## config.mk

```make
export PLATFORM = ihp-sg13g2
export DESIGN_NAME = seq_add_sub
export DESIGN_NICKNAME = d
export VERILOG_FILES = /design/src/rtl/seq_add_sub_pkg.sv /design/src/rtl/seq_add_sub_rca_chunk.sv /design/src/rtl/seq_add_sub.sv
export SDC_FILE = /design/constraint.sdc
export NUM_CORES = 1
export LEC_CHECK = 0
export ABC_AREA = 1
export BUFFER_PORTS_ARGS = -buffer_cell sg13g2_buf_4
export CORE_MARGIN = 20
export CORE_UTILIZATION = 55
export CTS_CLUSTER_DIAMETER = 30
export DETAILED_ROUTE_END_ITERATION = 6
export GPL_TIMING_DRIVEN = 1
export PLACE_DENSITY = 0.81
export SETUP_SLACK_MARGIN = 0.15
export SYNTH_ARGS = -nofsm -noshare
export SYNTH_HDL_FRONTEND = slang
export SYNTH_SLANG_ARGS = --single-unit
```

## constraint.sdc

```tcl
create_clock -name clk -period 2.65 [get_ports clk]
set_clock_uncertainty 0.2 [all_clocks]
set_input_delay 0.1325 -clock clk [delete_from_list [all_inputs] [get_ports clk]]
set_output_delay 0.1325 -clock clk [all_outputs]
set_load 0.005 [all_outputs]
```

## src/rtl/seq_add_sub_pkg.sv

```systemverilog
// rtl/seq_add_sub_pkg.sv - shared types and helpers for the sequential adder/subtractor
//
// Purpose : FSM state encoding and the chunk-counter width helper used by
//           seq_add_sub.
package seq_add_sub_pkg;

  typedef enum logic [1:0] {
    IDLE = 2'd0,
    BUSY = 2'd1,
    DONE = 2'd2
  } state_t;

  // Counter width for NCH chunks: ceil(log2(nch)), never narrower than 1 bit
  // so that the single-chunk configuration still has a legal counter.
  function automatic int cnt_width(input int nch);
    if (nch <= 1) return 1;
    return $clog2(nch);
  endfunction

endpackage

```

## src/rtl/seq_add_sub_rca_chunk.sv

```systemverilog
// rtl/seq_add_sub_rca_chunk.sv - K-bit ripple-carry chunk adder and its full-adder cell
//
// Purpose : combinational K-bit ripple adder reused once per clock by
//           seq_add_sub.
// Ports   : full_adder - a, b, cin in; sum, cout out
//           rca_chunk  - cout, sum[K-1:0] out; a[K-1:0], b[K-1:0], cin in
module full_adder (
  input  logic a,
  input  logic b,
  input  logic cin,
  output logic sum,
  output logic cout
);

  assign sum  = a ^ b ^ cin;
  assign cout = (a & b) | (cin & (a ^ b));

endmodule

module rca_chunk #(
  parameter int K = 4
) (
  output logic         cout,
  output logic [K-1:0] sum,
  input  logic [K-1:0] a,
  input  logic [K-1:0] b,
  input  logic         cin
);

  logic [K:0] c;

  assign c[0] = cin;

  for (genvar i = 0; i < K; i++) begin : g_fa
    full_adder u_fa (
      .a    (a[i]),
      .b    (b[i]),
      .cin  (c[i]),
      .sum  (sum[i]),
      .cout (c[i+1])
    );
  end

  assign cout = c[K];

endmodule

```

## src/rtl/seq_add_sub.sv

```systemverilog
// rtl/seq_add_sub.sv - multi-cycle N-bit adder/subtractor processing K bits per clock
//
// Purpose : adds or subtracts two N-bit operands one K-bit chunk per cycle,
//           with valid/ready handshakes on both sides.
// Ports   : clk, rst_n (async, active low)
//           in_valid, in_ready, a[N-1:0], b[N-1:0], sub   - operand side
//           out_valid, out_ready, sum[N-1:0], cout, ovf, zero - result side
// Config  : define SEQ_ADD_SUB_SAT_EN to saturate the sum on signed overflow;
//           left undefined, the result wraps around.
module seq_add_sub
  import seq_add_sub_pkg::*;
#(
  parameter int N = 8,
  parameter int K = 4
) (
  input  logic         clk,
  input  logic         rst_n,
  input  logic         in_valid,
  output logic         in_ready,
  input  logic [N-1:0] a,
  input  logic [N-1:0] b,
  input  logic         sub,
  output logic         out_valid,
  input  logic         out_ready,
  output logic [N-1:0] sum,
  output logic         cout,
  output logic         ovf,
  output logic         zero
);

  localparam int NCH = N / K;
  localparam int CW  = cnt_width(NCH);

  if ((K < 1) || (K > N) || ((N % K) != 0)) begin : g_param_err
    $error("seq_add_sub: N must be a positive multiple of K with 1 <= K <= N");
  end

  state_t         state, state_nx;
  logic [N-1:0]   a_r, b_r;
  logic           carry;
  logic [CW-1:0]  idx;
  logic [N-1:0]   sum_r;
  logic           cout_r, ovf_r, zero_r;

  logic [K-1:0]   ch_a, ch_b, ch_sum;
  logic           ch_cout;
  logic           last;
  logic [N-1:0]   sum_full, sum_fin;
  logic           ovf_nx;

  assign ch_a = a_r[idx*K +: K];
  assign ch_b = b_r[idx*K +: K];
  assign last = (idx == CW'(NCH - 1));

  rca_chunk #(.K(K)) u_chunk (
    .cout (ch_cout),
    .sum  (ch_sum),
    .a    (ch_a),
    .b    (ch_b),
    .cin  (carry)
  );

  // Sum as it will look once the current chunk is written; on the last chunk
  // this is the complete result the flags are derived from.
  always_comb begin
    sum_full = sum_r;
    sum_full[idx*K +: K] = ch_sum;
  end

  // b_r already holds ~b for subtraction, so one rule covers both modes.
  assign ovf_nx = (a_r[N-1] == b_r[N-1]) && (sum_full[N-1] != a_r[N-1]);

`ifdef SEQ_ADD_SUB_SAT_EN
  always_comb begin
    sum_fin = sum_full;
    if (ovf_nx) sum_fin = a_r[N-1] ? {1'b1, {(N-1){1'b0}}} : {1'b0, {(N-1){1'b1}}};
  end
`else
  assign sum_fin = sum_full;
`endif

  always_ff @(posedge clk or negedge rst_n) begin
    if (!rst_n) state <= IDLE;
    else        state <= state_nx;
  end

  always_comb begin
    state_nx  = state;
    in_ready  = 1'b0;
    out_valid = 1'b0;
    case (state)
      IDLE: begin
        in_ready = 1'b1;
        if (in_valid) state_nx = BUSY;
      end
      BUSY: begin
        if (last) state_nx = DONE;
      end
      DONE: begin
        out_valid = 1'b1;
        if (out_ready) state_nx = IDLE;
      end
      default: state_nx = IDLE;
    endcase
  end

  always_ff @(posedge clk or negedge rst_n) begin
    if (!rst_n) begin
      a_r    <= '0;
      b_r    <= '0;
      carry  <= 1'b0;
      idx    <= '0;
      sum_r  <= '0;
      cout_r <= 1'b0;
      ovf_r  <= 1'b0;
      zero_r <= 1'b1;
    end else begin
      case (state)
        IDLE: begin
          if (in_valid) begin
            a_r   <= a;
            b_r   <= sub ? ~b : b;
            carry <= sub;
            idx   <= '0;
          end
        end
        BUSY: begin
          carry <= ch_cout;
          if (last) begin
            sum_r  <= sum_fin;
            cout_r <= ch_cout;
            ovf_r  <= ovf_nx;
            zero_r <= (sum_fin == '0);
          end else begin
            sum_r <= sum_full;
            idx   <= idx + CW'(1);
          end
        end
        default: ;
      endcase
    end
  end

  assign sum  = sum_r;
  assign cout = cout_r;
  assign ovf  = ovf_r;
  assign zero = zero_r;

endmodule

```

== Yosys cells after proc, flatten, opt, wreduce, memory -nomap -nowiden ==
Cells that the tools add are included.

* Register bits after elaboration: 31
* Input port bits: 21
* Output and inout port bits: 13

* Add/sub/neg operators: 2
* Equal/unequal tests: 7
* Shifts and indexed selects: 4
* Mux-type cells: 13
* Bitwise logic cells: 21
* Reduce and logical (&&, ||, !) cells: 8

{| class="wikitable"
|+ Operators by type and width
! kind !! count
|-
| 3-bit negator with 34-bit output || 1
|-
| 4-bit by 34-bit variable shift with 8-bit output (first input constant) || 1
|-
| 4-bit by 34-bit indexed part select with 8-bit output || 1
|-
| 8-bit by 4-bit indexed part select with 4-bit output || 2
|-
| 1-bit AND || 8
|-
| 8-bit bitwise mux || 1
|-
| 8-bit zero test || 1
|-
| 8-bit two-way mux || 1
|-
| 8-bit inverter || 1
|-
| 1-bit bitwise XOR || 8
|-
| 2-bit two-way mux || 3
|-
| 2-bit != test (second input constant) || 3
|-
| 2-bit case mux with 3 select lines || 1
|-
| 2-bit AND reduction || 3
|-
| 1-bit two-way mux || 5
|-
| 1-bit bitwise OR || 4
|-
| 1-bit case mux with 2 select lines || 2
|-
| 3-bit AND reduction || 1
|-
| 2-bit by 1-bit equality test with 1-bit output (second input constant) || 1
|-
| 2-bit equality test (second input constant) || 1
|-
| 2-bit zero test || 1
|-
| 2-bit nonzero test || 1
|-
| 1-bit adder (second input constant) || 1
|-
| 1-bit equality test || 1
|-
| other kinds (2) || 2
|}

== Longest topological paths before layout ==
Gate-level depths: netlist of run 1.

* Depth in word-level cells: 13
* Mapped depth: 15
* Mapped depth without buffers: 15

== Hierarchy ==
A second synthesis of run 1 with hierarchy kept.

* Cell total of the unflattened synthesis: 185
* Area, all modules: 2961.1 um^2

{| class="wikitable"
|+ Modules (own cells, without submodules)
! module !! instances !! cells an instance !! area each (um^2) !! sequential area each (um^2)
|-
| seq_add_sub || 1 || 141 || 2605.5 || 1518.7
|-
| full_adder || 4 || 11 || 88.9 || 0.0
|}

== Worst setup path before layout of run 1 ==
Ideal clock, no wire load.

* Kind: flip-flop to flip-flop
* Start: register idx
* End: register ovf_r, in the netlist ovf
* Setup time: 0.120 ns
* Arrival time: 1.087 ns
* Required time: 2.330 ns
* Slack: 1.243 ns
* Cell stages (with the launch flop): 14
* Path through: dfrbpq_1 -> buf_16 -> nand2_1 -> o21ai_1 -> xnor2_1 -> nand2_1 -> nand2_2 -> nand2_2 -> nand3_1 -> nand3_1 -> nand2_1 -> nand2_1 -> nand3_1 -> nand2_1

* Longest elaborated chain between the ends: 13
* Elaborated cells on any way between the ends: 26
* Those cells by class: add/sub (1); eq/ne (1); shift (4); mux (1); bitwise (17); reduce/logical (2)

{| class="wikitable"
|+ Ends and longest elaborated chain
! element !! RTL line !! text
|-
| start: declaration || seq_add_sub.sv:41 || <nowiki>logic [CW-1:0] idx;</nowiki>
|-
| start signal: assignment || seq_add_sub.sv:136 || <nowiki>idx <= idx + CW'(1);</nowiki>
|-
| 8-bit by 4-bit indexed part select with 4-bit output (on tied branches) || seq_add_sub.sv:51, seq_add_sub.sv:52 ||
|-
| 1-bit bitwise XOR || seq_add_sub_rca_chunk.sv:15, seq_add_sub_rca_chunk.sv:16 ||
|-
| 1-bit AND || seq_add_sub_rca_chunk.sv:16 || <nowiki>assign cout = (a & b) | (cin & (a ^ b));</nowiki>
|-
| 1-bit bitwise OR || seq_add_sub_rca_chunk.sv:16 ||
|-
| 1-bit AND || seq_add_sub_rca_chunk.sv:16 ||
|-
| 1-bit bitwise OR || seq_add_sub_rca_chunk.sv:16 ||
|-
| 1-bit AND || seq_add_sub_rca_chunk.sv:16 ||
|-
| 1-bit bitwise OR || seq_add_sub_rca_chunk.sv:16 ||
|-
| 1-bit bitwise XOR || seq_add_sub_rca_chunk.sv:15 || <nowiki>assign sum = a ^ b ^ cin;</nowiki>
|-
| 4-bit by 34-bit indexed part select with 8-bit output || seq_add_sub.sv:67 || <nowiki>sum_full[idx*K +: K] = ch_sum;</nowiki>
|-
| 8-bit bitwise mux || seq_add_sub.sv:67 ||
|-
| 1-bit != test || seq_add_sub.sv:71 || <nowiki>assign ovf_nx = (a_r[N-1] == b_r[N-1]) && (sum_full[N-1] != a_r[N-1]);</nowiki>
|-
| 1-bit logical AND || seq_add_sub.sv:71 ||
|-
| end signal: assignment || seq_add_sub.sv:132 || <nowiki>ovf_r <= ovf_nx;</nowiki>
|-
| end: declaration || seq_add_sub.sv:43 || <nowiki>logic cout_r, ovf_r, zero_r;</nowiki>
|}

Parallel ways exist; a longest one is shown, timed or not.
A chain may end at the register's enable or synchronous reset.

== Worst setup path after layout of run 1 ==
Same ends and word-level chain as after synthesis.

==> impl_metrics.tcl, run 1 <==
set metrics [dict create \
    cts_max_level 3 \
    clock.fmax_mhz 571.9 \
    finalPower_mw 2.166 \
    synth.area.top_cells "dfrbpq_1 (53%), nand2_1 (7.3%), mux2_1 (6.3%)" \
    clk_pin_slew_worst_paths_ps 40 \
    irDropWorstVdd_mv 7.097 \
    numCtsBuffers 9 \
    synth_comb_area_leader "simple AND/OR/NAND/NOR gates" \
    r2r_slack_ps 900 \
    drc 0 \
    ys_seq_area_share_pct 52.81 \
    fillerInstances 204 \
    rr_worst_depth 14 \
    start_util_pct 58.70 \
    place_hpwl_um 4100 \
    die_h_um 112.3 \
    cts_tree "done" \
    setup_tns_ps 0 \
    placed_cells 209 \
    fin_util_pct 78.56 \
    hold_depth 2 \
    synth_xor_area_share_pct 7.066 \
    start_kind "flop" \
    synth.top_cell.area_share_pct 52.81 \
    synthSimpleGateAreaFrac_pct 18.80 \
    synth.cell_area_sq_um 2876 \
    netlist_instances 171 \
    pin_count 34 \
    syn_to_final_growth_pct 33.82 \
    hold_path.class "reg -> reg" \
    root_buffer "buf_4" \
    track_usage_pct 6.262 \
    crit_type "reg -> reg" \
    mostFrequentLayoutCells "buf_4 (42), dfrbpq_1 (31), nand2_1 (29)" \
    num_vias 1325 \
    setup_viol 0 \
    yosysWarningCount 1 \
    postRouteAntennaNets 0 \
    status "finished, final reports clean" \
    die_w_um 112.3 \
    grt_max_degree 9 \
    rows 18 \
    syn_nets 192 \
    drt_iter0_drc 80 \
    synth_seq_cells 31 \
    dieArea_sq_um 12610 \
    worstPathArrival_ps 1650 \
    tightestPinTransition_ps 237.2 \
    slew-limit-headroom_pct 90.54 \
    diodes 0 \
    layout_commonest_cell "buf_4" \
    end_kind "flop" \
    slew_violations 0 \
    synth_compound_gate_area_share_pct 9.336 \
    nNetsFinal 263 \
    grt_pass1_wl_um 8431 \
    drive_gt1_share_pct 19.92 \
    path_max_fanout 8 \
    min_period_ps 1749 \
    drv_cap 0 \
    fin_crit_sh_pct 65.98 \
    syn_avg_cell_area_sq_um 16.82 \
    rsz0062_at_grt "false" \
    nWellTaps 0 \
    synthMuxAreaShare_pct 6.309 \
    drv_fanout 0 \
    instances_no_fill 241 \
    yosysTopAreaCell "dfrbpq_1" \
    clk_latency_ps 210 \
    r2r-end "ovf$_DFFE_PN0P_" \
    antenna_found_initial 0 \
    finalHoldViolations 0 \
    postRouteWirelength_um 5246 \
    p_leak_nw 97.52 \
    core_region_area_sq_um 4899 \
    rr_startpoint "idx$_DFFE_PN0P_" \
    routabilityCongestion 0.5066 \
    overflow 0 \
    hold_end "b_r[6]$_DFFE_PN0P_" \
    portBuffers 33 \
    firstDrtPassIters 4 \
    hold_start "b_r[6]$_DFFE_PN0P_" \
    crit_required_ps 2550 \
    yosysUniqueCellTypes 23 \
    power.density_nw_per_um2 563.0 \
    grt_pass1_vias 1343 \
    clockBufferDepth 2 \
    cts_sinks 31 \
    viasPerCell 5.498 \
    wl_per_cell_um 21.77 \
]
[through the flow]
step / cell area [sq um] / worst slack [ps] / hold WS (ps)
2_1_floorplan: 2876 / 1243 / 29.51
3_3_place_gp: 3353 / 1094 / 78.64
3_5_place_dp: 3353 / 930.5 / 87.99
4_1_cts: 3848 / 920.7 / 98.57
5_1_grt: 3848 / 722.8 / 117.0
6_report: 3848 / 901.4 / 95.81
[state kept, by name (all words and copies together) (netlist names)]
| name | flops |
|---|---|
| a_r | 8 |
| b_r | 8 |
| carry | 1 |
| cout | 1 |
| idx | 1 |
| ovf | 1 |
| state | 2 |
| sum | 8 |
| zero | 1 |
[cell type report]
cell class | instances | area [sq um] | area share (%)
sequential | 31 | 1519 | 39.46
clock buffer | 9 | 130.6 | 3.395
inverter | 16 | 88.91 | 2.310
clock inverter | 1 | 5.443 | 0.1414
multi-input combinational | 119 | 1194 | 31.02
timing repair buffer | 65 | 910.8 | 23.67
[power breakdown]
part / internal [mW] / switching, mW
Combinational: 0.427 / 0.474
Sequential: 0.946 / 0.0932
Clock: 0.125 / 0.101
Total: 1.50 / 0.668
[worst max-delay path, cell delays in order (launching register included)]
cell and delay, ps:
dfrbpq_1 280, buf_1 200, nand2_1 80, nand2_1 60
nor2_1 50, o21ai_1 160, nand2_1 110, nand2_2 60
nand2_2 60, nand3_1 60, nand3_1 110, nand2_1 60
nand2_1 60, nand3_1 40, nand2_1 40
[cells in the mapped netlist]
| cell type | n |
|---|---|
| mux2_1 | 10 |
| buf_16 | 1 |
| buf_1 | 4 |
| nand2_2 | 4 |
| nor2_1 | 12 |
| nor2_2 | 1 |
| inv_1 | 15 |
| nor3_1 | 1 |
| inv_2 | 1 |
| xnor2_1 | 12 |
| o21ai_1 | 18 |
| nand2_1 | 29 |
| nand2b_1 | 8 |
| a21oi_1 | 9 |
| a21o_1 | 1 |
| nor2b_1 | 3 |
| and2_1 | 1 |
| a22oi_1 | 1 |
| nand3b_1 | 1 |
| xor2_1 | 2 |
| nand3_1 | 5 |
| and3_1 | 1 |
| dfrbpq_1 | 31 |
[metal layers]
metal | share of wire (%) | GRT usage, % | wire [um] | vias to the layer above
Metal5 | 0 | 0 | 0 | -
Metal4 | 3.5 | 0.3112 | 183 | 0
Metal3 | 41 | 8.857 | 2133 | 32
Metal2 | 56 | 17.04 | 2929 | 577
Metal1 | - | - | - | 716
[worst max-delay path by stage]
stage                                from               to  slack, ps  cells after the start
after detailed placement  idx$_DFFE_PN0P_  ovf$_DFFE_PN0P_        930                     14
after global placement    idx$_DFFE_PN0P_  ovf$_DFFE_PN0P_       1090                     14
after CTS                 idx$_DFFE_PN0P_  ovf$_DFFE_PN0P_        920                     14
final                     idx$_DFFE_PN0P_  ovf$_DFFE_PN0P_        900                     14
after floorplan           idx$_DFFE_PN0P_  ovf$_DFFE_PN0P_       1240                     13
after global routing      idx$_DFFE_PN0P_  ovf$_DFFE_PN0P_        720                     14
[cells by family after synthesis]
kind of cell | after synthesis
AO/OA/AOI/OAI | 29
buffers and inverters | 21
XOR/XNOR | 14
multiplexers | 10
flip-flops | 31
AND/OR/NAND/NOR | 66
[timing repair]
| item | in CTS | in global routing |
|---|---|---|
| gates resized for setup | 0 | 0 |
| hold endpoints to repair | 21 | 0 |
| hold buffers | 22 | 0 |
| setup buffers | 0 | 0 |
No activity file was read; power rests on OpenSTA's default activity.
==> inputs of run 2 (changes only) <==
- CORE_UTILIZATION: 55 -> 49
- PLACE_DENSITY: 0.81 -> 0.76
- clock period: 2.65 -> 1.5 ns (I/O delays scaled with it)
==> impl_metrics.tcl, run 2 (synthesis results as in run 1) <==
set metrics [dict create \
    crit_chain "buf_8 -> o21ai_1 -> xnor2_1 -> nand2_1 -> nand2_2 -> nand2_2 -> nand3_1 -> nand3_1 -> nand2_1 -> nand2_1 -> nand3_1 -> nand2_1" \
    rr_startpoint "idx$_DFFE_PN0P_" \
    path_max_fanout 7 \
    end_kind "flop" \
    postRouteAntennaNets 0 \
    drv_fanout 0 \
    tightestPinTransition_ps 222.3 \
    clk_latency_ps 220 \
    crit_required_ps 1410 \
    dieArea_sq_um 13600 \
    rsz0062_at_grt "true" \
    portBuffers 33 \
    r2r_slack_ps 50 \
    grt_pass1_vias 1388 \
    p_leak_nw 123.3 \
    cts_max_level 3 \
    worstPathArrival_ps 1360 \
    hold_path.class "in -> reg" \
    pin_count 34 \
    root_buffer "buf_4" \
    core_region_area_sq_um 5481 \
    clk_pin_slew_worst_paths_ps 40 \
    viasPerCell 5.264 \
    postRouteWirelength_um 5526 \
    slowest_stage "dfrbpq_2" \
    hold_start "sub" \
    irDropWorstVdd_mv 14.16 \
    mostFrequentLayoutCells "buf_4 (42), dfrbpq_1 (30), buf_1 (28)" \
    diodes 0 \
    cp_common_cell "nand2_1" \
    finalPower_mw 4.099 \
    sequentialPowerShare_pct 44.9 \
    combPwrFrac_pct 43.6 \
    firstDrtPassIters 4 \
    die_w_um 116.6 \
    fillerInstances 249 \
    hold_depth 4 \
    die_h_um 116.6 \
    rows 19 \
    clockBufferDepth 2 \
    postLayoutCellArea_sq_um 4053 \
    wl_per_cell_um 21.17 \
    clock.fmax_mhz 689.2 \
    hold_end "b_r[5]$_DFFE_PN0P_" \
    antenna_found_initial 0 \
    finalHoldViolations 0 \
    syn_to_final_growth_pct 40.95 \
    layout_commonest_cell "buf_4" \
    status "finished, final reports clean" \
    num_vias 1374 \
    drive_gt1_share_pct 22.61 \
    critPathMaxStageDelay_ps 220 \
    nNetsFinal 277 \
    routabilityCongestion 0.4948 \
    place_hpwl_um 4076 \
    p_switching_mw 1.278 \
    drt_iter0_drc 72 \
    rr_worst_depth 12 \
    grt_pass1_wl_um 8834 \
    drv_cap 0 \
    p_clk_share_pct 11.5 \
    p_sw_share_pct 31.18 \
    drc 0 \
    path_delay_family "simple AND/OR/NAND/NOR gates" \
    nWellTaps 0 \
    track_usage_pct 5.907 \
    dpl_cell_area_sq_um 3415 \
    path_buf_inv 1 \
    internal-power_mw 2.821 \
    cts_tree "done" \
    overflow 0 \
    crit_type "reg -> reg" \
    start_util_pct 52.47 \
    grt_max_degree 9 \
    r2r-end "ovf$_DFFE_PN0P_" \
    numCtsBuffers 9 \
    start_kind "flop" \
    fin_crit_sh_pct 96.73 \
    slew-limit-headroom_pct 91.14 \
    min_period_ps 1451 \
    power.density_nw_per_um2 1011 \
    cts_sinks 31 \
    slew_violations 0 \
    setup_viol 0 \
]
==> run 2: changes by cell type in the layout (fill, tap and decap cells not counted), sizes merged <==
cell	before	now
buf	52	71
dlygate4sd3	22	23
==> run 2: metal layers <==
metal   share of wire (%)  global-route usage, %  routed length, um  vias up
Metal5                  0                      0                  0        -
Metal4                2.2                      0                124        0
Metal3                 38                  8.098               2113       21
Metal2                 60                  16.68               3288      601
Metal1                  -                      -                  -      752
==> run 2: power by group through the flow <==
stage	Clock [mW]	Sequential [mW]	Combinational, mW
global route	0.521	1.87	1.96
global placement	0	1.84	1.52
CTS	0.475	1.84	1.68
finish	0.471	1.84	1.79
floorplan	0	1.80	1.12
detailed placement	0	1.85	1.57
==> run 2: layout make-up <==
| class | count | area [sq um] | share of cell area (%) |
|---|---|---|---|
| clock buffers | 15 | 174.2 | 4.297 |
| repair buffers | 79 | 1038 | 25.60 |
| flip-flops and latches | 31 | 1520 | 37.51 |
| multi-input cells | 119 | 1221 | 30.13 |
| inverters | 16 | 94.35 | 2.328 |
| clock inverters | 1 | 5.443 | 0.1343 |
==> run 2: metrics by stage <==
stage                     utilization [%]  cells  hold WS, ps  worst slack (ps)  TNS, ps
after floorplan                         -    171       -27.99             155.5        0
after global placement              62.30    215        56.53             106.1        0
after detailed placement            62.30    215        64.33             30.13        0
after CTS                           73.06    257        59.92             73.78        0
after global routing                73.95    261        65.73            -39.92   -78.79
final                               73.95    261        60.50             49.09        0
==> run 2: worst max-delay path by stage <==
stage | startpoint | depth (start not counted) | endpoint | slack, ps
after detailed placement | idx$_DFFE_PN0P_ | 12 | ovf$_DFFE_PN0P_ | 30
after floorplan | idx$_DFFE_PN0P_ | 15 | ovf$_DFFE_PN0P_ | 160
after CTS | idx$_DFFE_PN0P_ | 13 | ovf$_DFFE_PN0P_ | 70
final | idx$_DFFE_PN0P_ | 12 | ovf$_DFFE_PN0P_ | 50
after global placement | idx$_DFFE_PN0P_ | 14 | ovf$_DFFE_PN0P_ | 110
after global routing | idx$_DFFE_PN0P_ | 14 | ovf$_DFFE_PN0P_ | -40
==> run 2: what timing repair did <==
item | 4_1_cts | 5_1_grt
endpoints found under the hold margin | 27 | 0
setup buffers | 3 | 4
setup endpoints to repair | 6 | 9
gates resized for setup | 4 | 6
pin swaps | 3 | 8
hold buffers | 23 | 0
==> run 2: worst min-delay path, cell delays in order <==
cell     delay (ps)
buf_4            70
buf_1           140
xnor2_1         100
o21ai_1          50
==> inputs of run 3 (changes only) <==
- CORE_UTILIZATION: 49 -> 55
- GPL_TIMING_DRIVEN: 1 -> 0
- PLACE_DENSITY: 0.76 -> 0.81
- clock period: 1.5 -> 1.7 ns (I/O delays scaled with it)
==> impl_metrics.tcl, run 3 (synthesis results as in run 1) <==
set metrics [dict create \
    placed_cells 213 \
    crit_type "reg -> reg" \
    rr_worst_depth 12 \
    drc 0 \
    instances_no_fill 251 \
    start_kind "flop" \
    postRouteAntennaNets 0 \
    rr_startpoint "idx$_DFFE_PN0P_" \
    grt_max_degree 9 \
    setup_ws_ps 154.8 \
    nWellTaps 0 \
    cts_tree "done" \
    firstDrtPassIters 4 \
    startpoint "idx$_DFFE_PN0P_" \
    pre_cts_slack_ps -28.92 \
    dpl_cell_area_sq_um 3413 \
    layout_commonest_cell "buf_4" \
    antenna_found_initial 0 \
    drv_cap 0 \
    clockBufferDepth 2 \
    dieArea_sq_um 12610 \
    clk_latency_ps 220 \
    overflow 0 \
    nNetsFinal 273 \
    fillerInstances 174 \
    clock.fmax_mhz 647.2 \
    drive_gt1_share_pct 22.71 \
    crit_path_end "sum[7]$_DFFE_PN0P_" \
    track_usage_pct 6.495 \
    core_region_area_sq_um 4899 \
    cts_max_level 3 \
    end_kind "flop" \
    r2r_slack_ps 150 \
    finalHoldViolations 0 \
    pin_count 34 \
    drt_iter0_drc 83 \
    grt_pass1_vias 1440 \
    portBuffers 32 \
    r2r-end "sum[7]$_DFFE_PN0P_" \
    tightestPinTransition_ps 238.0 \
    root_buffer "buf_4" \
    viasPerCell 5.462 \
    rows 18 \
    path_max_fanout 6 \
    worstPathArrival_ps 1430 \
    fin_util_pct 81.48 \
    die_h_um 112.3 \
    postLayoutCellArea_sq_um 3992 \
    start_util_pct 58.70 \
    place_hpwl_um 3999 \
    slew_violations 0 \
    rsz0062_at_grt "true" \
    cts_sinks 31 \
    slew-limit-headroom_pct 90.51 \
    die_w_um 112.3 \
    hold_path.class "reg -> reg" \
    fin_crit_sh_pct 90.89 \
    num_vias 1371 \
    clk_pin_slew_worst_paths_ps 40 \
    grt_pass1_wl_um 8769 \
    wl_per_cell_um 23.01 \
    min_period_ps 1545 \
    diodes 0 \
    postRouteWirelength_um 5775 \
    routabilityCongestion 0.5126 \
    numCtsBuffers 9 \
    status "finished, final reports clean" \
    drv_fanout 0 \
    crit_required_ps 1590 \
    mostFrequentLayoutCells "buf_4 (41), dfrbpq_1 (30), nand2_1 (25)" \
    setup_viol 0 \
    syn_to_final_growth_pct 38.80 \
]
run 3: changes by cell type in the layout (fill, tap and decap cells not counted), sizes merged:
cell         previous run  this run
buf                    71        65
dlygate4sd3            23        19
run 3: worst min-delay path by stage:
stage          cells past startpoint  slack [ps]          startpoint                 end
3_3_place_gp                       3          70                a[7]  a_r[7]$_DFFE_PN0P_
5_1_grt                            2         110  b_r[4]$_DFFE_PN0P_  b_r[4]$_DFFE_PN0P_
6_report                           2          90  b_r[6]$_DFFE_PN0P_  b_r[6]$_DFFE_PN0P_
4_1_cts                            2          90  b_r[5]$_DFFE_PN0P_  b_r[5]$_DFFE_PN0P_
2_1_floorplan                      0         -20               rst_n  a_r[0]$_DFFE_PN0P_
3_5_place_dp                       3          80                a[7]  a_r[7]$_DFFE_PN0P_
run 3: cell type report:
class | instances | area (sq um) | share of cell area, %
sequential | 31 | 1520 | 38.09
multi-input combinational | 119 | 1216 | 30.45
timing repair buffer | 70 | 952.6 | 23.86
clock buffer | 9 | 130.6 | 3.273
inverter | 16 | 92.53 | 2.318
buffer | 5 | 74.39 | 1.864
clock inverter | 1 | 5.443 | 0.1364
run 3: repair_timing:
action / 4_1_cts / 5_1_grt
setup endpoints to repair: 8 / 8
setup buffers: 3 / 6
hold endpoints to repair: 19 / 0
gates resized for setup: 2 / 11
hold buffers: 19 / 0
pin swaps: 1 / 7
run 3: worst max-delay path, cell delays in order (launching register included):
cell,delay (ps)
dfrbpq_2,220
buf_16,90
buf_16,70
o21ai_1,120
xnor2_1,170
nand2_2,90
nand2_2,50
nand2_2,60
nand2_2,50
nand2_2,50
buf_1,70
and2_1,100
o21ai_1,80
run 3: layer usage:
metal | routed length [um] | track usage (%) | vias up | part of all wire [%]
Metal1 | - | - | 740 | -
Metal4 | 105 | 0.2334 | 0 | 1.8
Metal5 | 0 | 0 | - | 0
Metal3 | 2348 | 9.694 | 17 | 41
Metal2 | 3321 | 17.08 | 614 | 58
run 3: metrics by stage:
stage | hold WS (ps) | TNS (ps)
global route | 106.9 | 0
finish | 91.14 | 0
floorplan | -17.99 | 0
detailed placement | 75.25 | -42.79
CTS | 93.45 | 0
global placement | 69.26 | 0
Power of run 3 is left out: the tool's default activity adds up to more than one toggle a clock period on the data nets, which glitch-free logic cannot reach.
